File: src/rtl/write_memory.sv
// Sequential pixel writer for a single-port image block RAM.
// Accepts a valid/ready pixel stream after a start pulse and writes each
// accepted pixel to consecutive RAM addresses beginning at start_address.
// After frame_len pixels the block parks in DONE until the next start.
// The RAM write port (wea/addra/dina) is fully registered, so a pixel
// accepted on one edge is written to the RAM on the following edge.
module write_memory #(
    parameter int          data_width    = 8,
    parameter int          addr_width    = 15,
    parameter int unsigned start_address = 0,
    parameter int unsigned frame_len     = 20000
) (
    input  logic                  clka,
    input  logic                  rsta_n,
    input  logic                  start,
    input  logic [data_width-1:0] in_data,
    input  logic                  in_valid,
    output logic                  in_ready,
    output logic                  wea,
    output logic [addr_width-1:0] addra,
    output logic [data_width-1:0] dina,
    output logic [addr_width:0]   count,
    output logic                  done,
    output logic                  overrun
);

    typedef enum logic [1:0] {
        IDLE  = 2'd0,
        WRITE = 2'd1,
        DONE  = 2'd2
    } state_t;

    // Base address truncated to the RAM address width; offsets wrap silently.
    localparam logic [addr_width-1:0] start_addr = addr_width'(start_address);
    // Count value at which the next accepted pixel completes the frame.
    localparam logic [addr_width:0]   last_count = (addr_width + 1)'(frame_len - 1);

    state_t                  state_reg;
    logic                    wea_reg;
    logic [addr_width-1:0]   addra_reg;
    logic [data_width-1:0]   dina_reg;
    logic [addr_width:0]     count_reg;
    logic                    done_reg;
    logic                    overrun_reg;

    logic                    accept;
    logic                    start_ok;

    // Ready depends only on state so the upstream stage never sees a
    // combinational path from its own valid back to ready.
    assign in_ready = (state_reg == WRITE);
    assign accept   = in_valid && in_ready;
    // A start pulse is only honoured outside an active frame.
    assign start_ok = start && (state_reg != WRITE);

    assign wea      = wea_reg;
    assign addra    = addra_reg;
    assign dina     = dina_reg;
    assign count    = count_reg;
    assign done     = done_reg;
    assign overrun  = overrun_reg;

    // Frame FSM plus the registered RAM write port and status flags.
    always_ff @(posedge clka or negedge rsta_n) begin
        if (!rsta_n) begin
            state_reg   <= IDLE;
            wea_reg     <= 1'b0;
            addra_reg   <= start_addr;
            dina_reg    <= '0;
            count_reg   <= '0;
            done_reg    <= 1'b0;
            overrun_reg <= 1'b0;
        end else if (start_ok) begin
            // New frame: clearing overrun here takes priority over a
            // simultaneous in_valid, which is not accepted on this edge.
            state_reg   <= WRITE;
            wea_reg     <= 1'b0;
            count_reg   <= '0;
            done_reg    <= 1'b0;
            overrun_reg <= 1'b0;
        end else begin
            if (in_valid && (state_reg != WRITE)) begin
                overrun_reg <= 1'b1;
            end
            if (accept) begin
                wea_reg   <= 1'b1;
                addra_reg <= start_addr + count_reg[addr_width-1:0];
                dina_reg  <= in_data;
                count_reg <= count_reg + 1'b1;
                if (count_reg == last_count) begin
                    state_reg <= DONE;
                    done_reg  <= 1'b1;
                end
            end else begin
                // Address and data hold; only the strobe drops.
                wea_reg <= 1'b0;
            end
        end
    end

endmodule

File: config.mk
export PLATFORM = ihp-sg13g2
export DESIGN_NAME = write_memory
export DESIGN_NICKNAME = d
export VERILOG_FILES = /design/src/rtl/write_memory.sv
export SDC_FILE = /design/constraint.sdc
export NUM_CORES = 1
export LEC_CHECK = 0
export ABC_CLOCK_PERIOD_IN_PS = 1250
export BUFFER_PORTS_ARGS = -buffer_cell sg13g2_buf_2
export CORE_ASPECT_RATIO = 0.6
export CORE_UTILIZATION = 45
export DETAILED_ROUTE_END_ITERATION = 8
export HOLD_SLACK_MARGIN = 0.06
export PLACE_DENSITY_LB_ADDON = 0.3
export SLEW_MARGIN = 10
export SYNTH_ARGS = -nofsm -noshare
export SYNTH_HDL_FRONTEND = slang
export SYNTH_SLANG_ARGS = --single-unit
File: constraint.sdc
create_clock -name clka -period 1.25 [get_ports clka]
set_input_delay 0.1875 -clock clka [delete_from_list [all_inputs] [get_ports clka]]
set_output_delay 0.1875 -clock clka [all_outputs]
set_load 0.005 [all_outputs]
==> out/summary.txt, run 1 <==
Outcome - finished, final reports clean
Worst vdd rail ir drop - 8.40 mV
Post-layout min period - 1.14 ns
Signed area change from the synthesized netlist to the final layout - 24.3%
Ports placed on the boundary - 55
Hold-fix buffer count after cts - 0
Max-fanout violation count - 0
RD Place Congestion - 0.490
Count of distinct cell types in the synthesized netlist - 26
Pin count of the biggest net entering global routing - 9
Worst-Skew Late Latency - 0.23 ns
Number of buffers on the longest clock path - 2
Final clock skew - 0.00620 ns
Part of the Yosys area used for sequential elements - 0.620
Part of the cycle the worst path needs - 0.913
Setup Crit Path Kind - register to register
Total number of vias - 1,412
Post-Synthesis Cells - 160
Overall routing resource usage - 0.0619
Power Total - 3.33 mW
Hold Path End - dina[1]
Detail Route Metal3 WL - 3130 µm
Total half-perimeter wirelength after legalization and detailed placement - 5120 µm
Flops & latches, synth - 43
Final hold violation count - 0
Tightest Pin Transition - 0.218 ns
Detailed-router iteration count before antenna repair - 4
Syn nets - 172
Critical Path Start Type - register
Die footprint - 0.0151 mm²
Min-delay worst type - primary input to register
Synthesized area per cell - 21.2 µm²
Max Cap Violations - 0
Synth area leader - sg13g2_dfrbpq_1
Tap cell count - 0
Commonest cells post-synth - sg13g2_dfrbpq_1, sg13g2_mux2_1, sg13g2_o21ai_1, sg13g2_a21oi_1, sg13g2_inv_1
# nets final - 254
Worst flop-to-flop path endpoint - count[15]
Average wire length per cell after detail routing - 26.3 µm
Number of sinks driven by the clock tree - 43
Share of cells above drive strength 1 - 0.310
Maximum operating frequency - 877 MHz
CP arrival - 1.25 ns
Antenna Violating Nets Remaining - 0
Area of the core - 0.00719 mm²
DIE WIDTH - 147 µm
Maximum fanout along the worst path - 6
Area fraction of the dominant cell type after synthesis - 0.620
Most instantiated library cell after synthesis - sg13g2_dfrbpq_1
Metal4 wire length - 36 µm
Starting Density - 0.473
Hold Path Cell Cnt - 2
Residual DRC count - 0
Setup repair after global routing missed its margin - false
Max Used Layer - Metal4
Final Setup Violations - 0
Antenna violations before repair - 0
Hold path start - in_data[1]
Area taken by flip-flops and latches - 0.00211 mm²
Top FF cell, synth - sg13g2_dfrbpq_1
Power per standard cell area - 789 mW/mm²
Mapped cell area - 0.00340 mm²
Max reg flops - 16
Height of the chip - 102 µm
Synth area leaders - sg13g2_dfrbpq_1, sg13g2_mux2_1, sg13g2_o21ai_1, sg13g2_a21oi_1, sg13g2_xnor2_1
First-pass GRT wire length - 10,300 µm
Beginning of the worst register-to-register path - count[8]
Endpoint class of the critical path - register
Final-layout fill cell count - 380
Multi-input gate area in the final layout - 0.00118 mm²
Reg2reg path depth - 4
Number of vias per cell - 5.76
CTS tree - done
CTS Root Cell - sg13g2_buf_4
Total routed wire length on the Metal2 layer - 3270 µm
Req. time, crit path - 1.36 ns
Clk slew on worst S/H paths - 0.05 ns
Ant. Diodes - 0
Summed negative setup slack over all endpoints - 0 ns
Aggregate global routing overflow - 0
Final-report max-slew violation count - 0
Setup slack of the most critical reg-to-reg path - 0.11 ns
Total Wirelength - 6440 µm
Clock buffer count from CTS - 9
Floorplan row count - 17
Vias in the first global route - 1,564
H-tree lvl count - 3
Violation count after the first detailed-route iteration - 70
Slew headroom - 0.913
Yosys warning total - 1
Input/output buffers - 54
Static Leak - 209 nW
## area by class of cell
type,instances,share of cell area
multi-input combinational,100,0.280
timing repair buffer,79,0.173
clock buffer,9,0.0309
inverter,9,0.0116
sequential,43,0.498
clock inverter,5,0.00644
## worst max-delay path: stages, from the launching register on
cell,delay [ns]
sg13g2_dfrbpq_1,0.26
sg13g2_nand4_1,0.24
sg13g2_or4_1,0.29
sg13g2_or3_1,0.17
sg13g2_a21oi_1,0.06
## through the flow
step | instances | area (µm²) | hold WS [ns] | setup slack [ns] | utilization
after floorplan | 160 | 3400 | 0.269 | 0.107 | -
after global placement | 230 | 4060 | 0.275 | 0.114 | 0.565
after detailed placement | 230 | 4060 | 0.280 | 0.0982 | 0.565
after CTS | 244 | 4220 | 0.139 | 0.0823 | 0.587
after global routing | 245 | 4230 | 0.126 | 0.0262 | 0.588
final | 245 | 4230 | 0.153 | 0.109 | 0.588
## per-layer routing
layer   global-route usage  vias to the layer above
Metal1                   -                      770
Metal2               0.148                      634
Metal3               0.105                        8
Metal4                   0                        0
Metal5                   0                        -
## report_power, final
group | internal (mW) | switching, mW
logic | 0.274 | 0.229
registers | 2.15 | 0.102
clock network | 0.276 | 0.306
total | 2.70 | 0.636
## worst max path at each step
stage,startpoint,to,cells after the start
after floorplan,count[0],count[15],4
after global placement,count[3],count[14],5
after detailed placement,count[3],count[15],5
after CTS,count[3],count[15],5
after global routing,count[2],count[15],5
final,count[8],count[15],4
## timing repair
item	CTS	global route
endpoints found under the setup margin	0	3
resized for setup	0	1
setup buffers	0	1
## logic make-up (layout without fill, tap and decap cells)
logic type / count (synthesis) / in the layout / share of synthesized area
AOI/OAI and AO/OA: 27 / 27 / 0.0763
muxes: 18 / 18 / 0.0972
xor gates and xnor gates: 6 / 6 / 0.0256
buffers and inverters: 17 / 102 / 0.0326
and+or+nand+nor: 49 / 49 / 0.148
DFF: 43 / 43 / 0.620
## cells in the final DEF (no fill, tap or decap), types with 2 or more instances in the layout
master	count
sg13g2_or3_1	3
sg13g2_buf_2	57
sg13g2_nand2_1	8
sg13g2_mux2_1	16
sg13g2_buf_4	12
sg13g2_buf_1	17
sg13g2_or4_1	2
sg13g2_nand3b_1	4
sg13g2_mux2_2	2
sg13g2_xnor2_1	6
sg13g2_a21oi_1	11
sg13g2_buf_8	2
sg13g2_nor4_1	4
sg13g2_o21ai_1	12
sg13g2_nor3_1	2
sg13g2_nand3_1	4
sg13g2_nand4_1	6
sg13g2_dfrbpq_1	43
sg13g2_a21o_1	4
sg13g2_nor2_1	8
sg13g2_and3_1	2
sg13g2_inv_1	14
Power figures use the tool's default switching activity.
==> run 2, diff against run 1 <==
- PLACE_DENSITY: not set -> 0.71
- PLACE_DENSITY_LB_ADDON: 0.3 -> not set
==> run 2 against run 1 <==
Effect of this change:
- clock-buffer cell count unchanged
- critical path depth increased by 2
- global-route usage decreased by 0.12 points
- non-clock buffer count increased by 5
- sequential cell count unchanged
- die area unchanged
- clock power about the same
- clock skew decreased by 0.00082 ns
- sequential power about the same
- hold slack got worse by 0.0039 ns
- largest power group unchanged
- highest routed layer unchanged
==> out/summary.txt, run 2 (same netlist as run 1, synthesis figures left out) <==
Power per standard cell area - 786 mW/mm² (-0.29%)
Detail Route Metal3 WL - 3100 µm (-1.1%)
Delay contributed by the slowest stage of the critical path - 0.21 ns (-0.08 ns)
Min-delay worst type - primary input to register
Max-fanout violation count - 0 (unchanged)
Final Setup Violations - 0 (unchanged)
Violation count after the first detailed-route iteration - 60 (-14%)
Signed area change from the synthesized netlist to the final layout - 24.3% (about the same)
Pin count of the biggest net entering global routing - 9 (unchanged)
Levels on crit path - 6 (+2)
Area of the core - 0.00719 mm² (unchanged)
Residual DRC count - 0 (unchanged)
Total Wirelength - 6390 µm (-0.79%)
Slew headroom - 0.894 (-0.0195)
Ports placed on the boundary - 55 (unchanged)
Worst vdd rail ir drop - 14.5 mV (+72%)
Most frequent standard cell in the layout excluding fill and tap cells - sg13g2_buf_2
Setup repair after global routing missed its margin - false
Final-report max-slew violation count - 0 (unchanged)
Clk slew on worst S/H paths - 0.04 ns (about the same)
Metal4 wire length - 85 µm (+140%)
RD Place Congestion - 0.487 (-0.57%)
Endpoint class of the critical path - register
Number of vias per cell - 5.91 (+2.5%)
Leading cell types in the layout, fill and taps excluded - sg13g2_buf_2, sg13g2_dfrbpq_1, sg13g2_buf_1, sg13g2_mux2_1, sg13g2_inv_1
Detailed-router iteration count before antenna repair - 4 (unchanged)
Setup Crit Path Kind - register to register
CTS Root Cell - sg13g2_buf_4
Instance area after placement - 0.00403 mm² (-0.72%)
Reg2reg path depth - 6 (+2)
Hold Path Cell Cnt - 2 (unchanged)
Input/output buffers - 54 (unchanged)
Outcome - finished, final reports clean
Clock buffer count from CTS - 9 (unchanged)
Overall routing resource usage - 0.0607 (-0.00120)
Setup slack of the most critical reg-to-reg path - 0.11 ns (about the same)
# nets final - 259 (+2.0%)
Height of the chip - 102 µm (unchanged)
Worst-Skew Late Latency - 0.23 ns (about the same)
Max reg flops - 16 (unchanged)
Ant. Diodes - 0 (unchanged)
Die footprint - 0.0151 mm² (unchanged)
Average wire length per cell after detail routing - 25.5 µm (-2.8%)
Antenna Violating Nets Remaining - 0 (unchanged)
Final hold violation count - 0 (unchanged)
Buffering stage count on the worst path with inverters included - 4 (+4)
Maximum operating frequency - 874 MHz (-0.29%)
H-tree lvl count - 3 (unchanged)
Total number of vias - 1,477 (+4.6%)
Final clock skew - 0.00538 ns (-0.000816 ns)
Req. time, crit path - 1.36 ns (about the same)
Worst setup path endpoint - addra[5]
Total half-perimeter wirelength after legalization and detailed placement - 4960 µm (-3.2%)
Series of cell instances along the critical path - nand3b_1 > buf_4 > buf_4 > buf_1 > buf_1 > mux2_1
Worst hold margin - 0.149 ns (-0.00386 ns)
Slowest-stage cell, CP - sg13g2_dfrbpq_1
Area of all placed cells without fillers - 0.00422 mm² (about the same)
Total routed wire length on the Metal2 layer - 3200 µm (-2.0%)
Number of sinks driven by the clock tree - 43 (unchanged)
Static Leak - 209 nW (-0.16%)
Floorplan row count - 17 (unchanged)
CTS resizes - 0 (unchanged)
Placed Instances - 233 (+1.3%)
Antenna violations before repair - 0 (unchanged)
Beginning of the worst register-to-register path - done
Tap cell count - 0 (unchanged)
Vias in the first global route - 1,609 (+2.9%)
DIE WIDTH - 147 µm (unchanged)
Number of standard cells in the final layout excluding fillers - 250 (+2.0%)
Cell family with the largest share of critical-path delay - buffers and inverters
Power Total - 3.32 mW (-0.34%)
Starting Density - 0.473 (unchanged)
CTS tree - done
Aggregate global routing overflow - 0 (unchanged)
Max Cap Violations - 0 (unchanged)
First-pass GRT wire length - 10,200 µm (-0.78%)
Critical Path Start Type - register
Hold-fix buffer count after cts - 0 (unchanged)
Number of buffers on the longest clock path - 2 (unchanged)
Part of the cycle the worst path needs - 0.915 (+0.00264)
CP arrival - 1.26 ns (about the same)
Max Used Layer - Metal4
Worst flop-to-flop path endpoint - addra[5]
Summed negative setup slack over all endpoints - 0 ns (unchanged)
Tightest Pin Transition - 0.267 ns (+0.0490 ns)
Maximum fanout along the worst path - 7 (+1)
Share of cells above drive strength 1 - 0.296 (-0.0142)
Post-layout min period - 1.14 ns (+0.00329 ns)
CP Launch Point - done
==> run 2: cell count changes in the layout (fill, tap and decap cells not counted), sizes merged <==
cell and delta:
buf +5
==> run 2: final cells by class <==
type,instances,area (µm²)
Clock buffer,9,131
Inverter,9,49.0
Timing Repair Buffer,84,729
Fill cell,379,2960
Sequential cell,43,2110
Multi-Input combinational cell,100,1180
Clock inverter,5,27.2
==> run 2: layer usage <==
layer / vias to the layer above / global-route usage
Metal4: 0 / 0
Metal1: 777 / -
Metal2: 673 / 0.139
Metal5: - / 0
Metal3: 27 / 0.107
==> run 2: worst min path at each step <==
stage	start	to	slack (ns)
floorplan	overrun	overrun	0.27
global placement	addra[6]	addra[6]	0.28
detailed placement	addra[11]	addra[11]	0.28
CTS	in_data[3]	dina[3]	0.14
global route	in_data[6]	dina[6]	0.12
finish	in_data[3]	dina[3]	0.15
==> run 2: timing repair <==
action,in CTS,in global routing
setup buffers,3,0
endpoints found under the hold margin,0,0
endpoints found under the setup margin,1,0
==> run 2: per-stage QoR <==
| step | utilization | worst slack, ns |
|---|---|---|
| after floorplan | - | 0.107 |
| after global placement | 0.561 | 0.0712 |
| after detailed placement | 0.561 | 0.0497 |
| after CTS | 0.588 | 0.103 |
| after global routing | 0.588 | 0.0285 |
| final | 0.588 | 0.106 |
==> run 2: where the power goes <==
| group | internal (mW) | total, mW | switching, mW |
|---|---|---|---|
| Clock | 0.276 | 0.579 | 0.302 |
| Sequential | 2.15 | 2.24 | 0.0952 |
| Combinational | 0.272 | 0.501 | 0.229 |
==> run 3, diff against run 2 <==
- CORE_ASPECT_RATIO: 0.6 -> 1.4
- CORE_UTILIZATION: 45 -> 40
- PLACE_DENSITY: 0.71 -> not set
==> run 3 against run 2 <==
Effect of this change:
- final cell count fell by 0.40%
- design area grew 0.30%
- first-iteration DRC count down 15%
- sequential cell count is the same
- routed wire length decreased by 0.52%
- die area rose by 8.0%
- register-to-register slack hardly changed
- worst setup slack improved by 0.0040 ns
- core utilization decreased by 7.0 points
- non-clock buffer count fell by 1
- largest power group unchanged
==> out/summary.txt, run 3 (same netlist as run 1, synthesis figures left out) <==
H-tree lvl count - 3 (unchanged)
Slowest-stage cell, CP - sg13g2_nor4_2
Floorplan row count - 28 (+11)
Worst vdd rail ir drop - 4.30 mV (-70%)
Summed negative setup slack over all endpoints - 0 ns (unchanged)
Share of cells above drive strength 1 - 0.309 (+0.0132)
Hold path start - in_data[4]
Leading cell types in the layout, fill and taps excluded - sg13g2_buf_2, sg13g2_dfrbpq_1, sg13g2_buf_1, sg13g2_mux2_1, sg13g2_inv_1
Clock buffer count from CTS - 9 (unchanged)
Aggregate global routing overflow - 0 (unchanged)
Setup Crit Path Kind - register to register
Critical Path Start Type - register
Switching power of the nets - 0.613 mW (-2.2%)
Average wire length per cell after detail routing - 25.5 µm (-0.12%)
Signed area change from the synthesized netlist to the final layout - 24.7%
Setup slack of the most critical reg-to-reg path - 0.11 ns (about the same)
Starting Density - 0.415 (-0.0574)
Hold Path End - dina[4]
Logic pwr share - 0.154 (+0.003)
Clk slew on worst S/H paths - 0.04 ns (about the same)
Number of sinks driven by the clock tree - 43 (unchanged)
Worst flop-to-flop path endpoint - count[11]
Final-report max-slew violation count - 0 (unchanged)
RD Place Congestion - 0.471 (-3.3%)
Beginning of the worst register-to-register path - count[3]
Die footprint - 0.0163 mm² (+8.0%)
Pin count of the biggest net entering global routing - 9 (unchanged)
Antenna Violating Nets Remaining - 0 (unchanged)
CTS tree - done
Ports placed on the boundary - 55 (unchanged)
Max Cap Violations - 0 (unchanged)
Hold-fix buffer count after cts - 0 (unchanged)
Detailed-router iteration count before antenna repair - 4 (unchanged)
Tap cell count - 0 (unchanged)
Endpoint class of the critical path - register
Min-delay worst type - primary input to register
DIE WIDTH - 113 µm (-23%)
Worst hold margin - 0.159 ns (+0.0102 ns)
Final Setup Violations - 0 (unchanged)
Delay contributed by the slowest stage of the critical path - 0.24 ns (+0.03 ns)
Area taken by flip-flops and latches - 0.00211 mm² (unchanged)
Worst-Skew Late Latency - 0.22 ns (about the same)
Maximum operating frequency - 877 MHz (+0.35%)
Final clock skew - 0.00551 ns (+0.000127 ns)
Seq pwr share - 0.674 (about the same)
Library cell appearing most often on the critical path - sg13g2_nand4_1
Setup repair after global routing missed its margin - false
Number of buffers on the longest clock path - 2 (unchanged)
Violation count after the first detailed-route iteration - 51 (-15%)
Internal Pwr Total - 2.70 mW (+0.13%)
Max-fanout violation count - 0 (unchanged)
Final-layout fill cell count - 470 (+24%)
Multi-input gate area in the final layout - 0.00118 mm² (unchanged)
Input/output buffers - 54 (unchanged)
Most frequent standard cell in the layout excluding fill and tap cells - sg13g2_buf_2
Vias in the first global route - 1,616 (+0.44%)
Power per standard cell area - 782 mW/mm² (-0.60%)
CP arrival - 1.23 ns (-0.03 ns)
Max reg flops - 16 (unchanged)
Final hold violation count - 0 (unchanged)
CTS Root Cell - sg13g2_buf_4
Total Wirelength - 6350 µm (-0.52%)
Outcome - finished, final reports clean
Ant. Diodes - 0 (unchanged)
Part of the power in the clock network - 0.172 (-0.002)
Tightest Pin Transition - 0.240 ns (-0.0266 ns)
Slew headroom - 0.904 (+0.0106)
Req. time, crit path - 1.34 ns (-0.02 ns)
Overall routing resource usage - 0.0563 (-0.00447)
Height of the chip - 144 µm (+41%)
Instance area after placement - 0.00406 mm² (+0.63%)
Series of cell instances along the critical path - nand4_1 > buf_2 > nor4_2 > nand4_1 > a21oi_1
Static Leak - 268 nW (+28%)
Post-layout min period - 1.14 ns (-0.00401 ns)
Residual DRC count - 0 (unchanged)
Antenna violations before repair - 0 (unchanged)
Number of vias per cell - 5.92 (+0.20%)
Area of the core - 0.00818 mm² (+14%)
Total number of vias - 1,474 (-0.20%)
Hold Path Cell Cnt - 2 (unchanged)
Reg2reg path depth - 5 (-1)
Total half-perimeter wirelength after legalization and detailed placement - 4950 µm (-0.13%)
Switching power as a share of total power - 0.185 (-0.00352)
Maximum fanout along the worst path - 7 (unchanged)
First-pass GRT wire length - 10,200 µm (-0.49%)
Part of the cycle the worst path needs - 0.912 (-0.00321)
Area of all placed cells without fillers - 0.00424 mm² (+0.30%)
# nets final - 258 (-0.39%)
[run 3: changes by cell type in the layout (fill, tap and decap cells not counted)]
cell | previous run | this run
sg13g2_buf_1 | 24 | 20
sg13g2_buf_2 | 58 | 60
sg13g2_buf_8 | 0 | 1
[run 3: worst max-delay path: cells and delay by family, from the launching register on]
family / cells / cell delay (ns)
AND/OR/NAND/NOR: 3 / 0.54
AO/OA/AOI/OAI: 1 / 0.10
flip-flops: 1 / 0.23
buffers and inverters: 1 / 0.15
[run 3: how the worst max path moves through the flow]
stage               startpoint         to  depth (start not counted)
floorplan             count[0]  count[15]                          4
global placement      in_valid  count[11]                          5
detailed placement    in_valid   count[1]                          7
CTS                   count[3]  count[11]                          5
global route          count[3]  count[11]                          5
finish                count[3]  count[11]                          5
[run 3: timing repair]
action	4_1_cts	5_1_grt
resized for setup	0	1
setup buffers	0	2
setup endpoints to repair	0	8
[run 3: layout make-up]
class                           count  share of cell area
Inverter                            9              0.0116
Clock buffer                        9              0.0308
Sequential cell                    43               0.497
Multi-Input combinational cell    100               0.279
Clock inverter                      5             0.00642
Timing Repair Buffer               83               0.175
[run 3: metrics by stage]
stage | util | cells | power, mW | worst slack (ns)
detailed placement | 0.496 | 233 | 2.77 | 0.0445
CTS | 0.515 | 247 | 3.35 | 0.0480
global placement | 0.496 | 233 | 2.77 | 0.0670
floorplan | - | 160 | 2.47 | 0.107
finish | 0.518 | 249 | 3.31 | 0.110
global route | 0.518 | 249 | 3.48 | 0.0304
[run 3: routing by layer]
metal,part of all wire,up-vias,wire [µm],GRT usage
Metal5,0,-,0,0
Metal4,0.023,0,145,0
Metal3,0.42,28,2700,0.0864
Metal2,0.55,664,3510,0.144
Metal1,-,782,-,-
[run 3: power by group through the flow]
stage	Clock, mW	Sequential, mW	Combinational, mW
6_report	0.571	2.23	0.510
5_1_grt	0.657	2.25	0.569
4_1_cts	0.594	2.23	0.522
3_5_place_dp	0	2.25	0.518
3_3_place_gp	0	2.26	0.511
2_1_floorplan	0	2.26	0.211
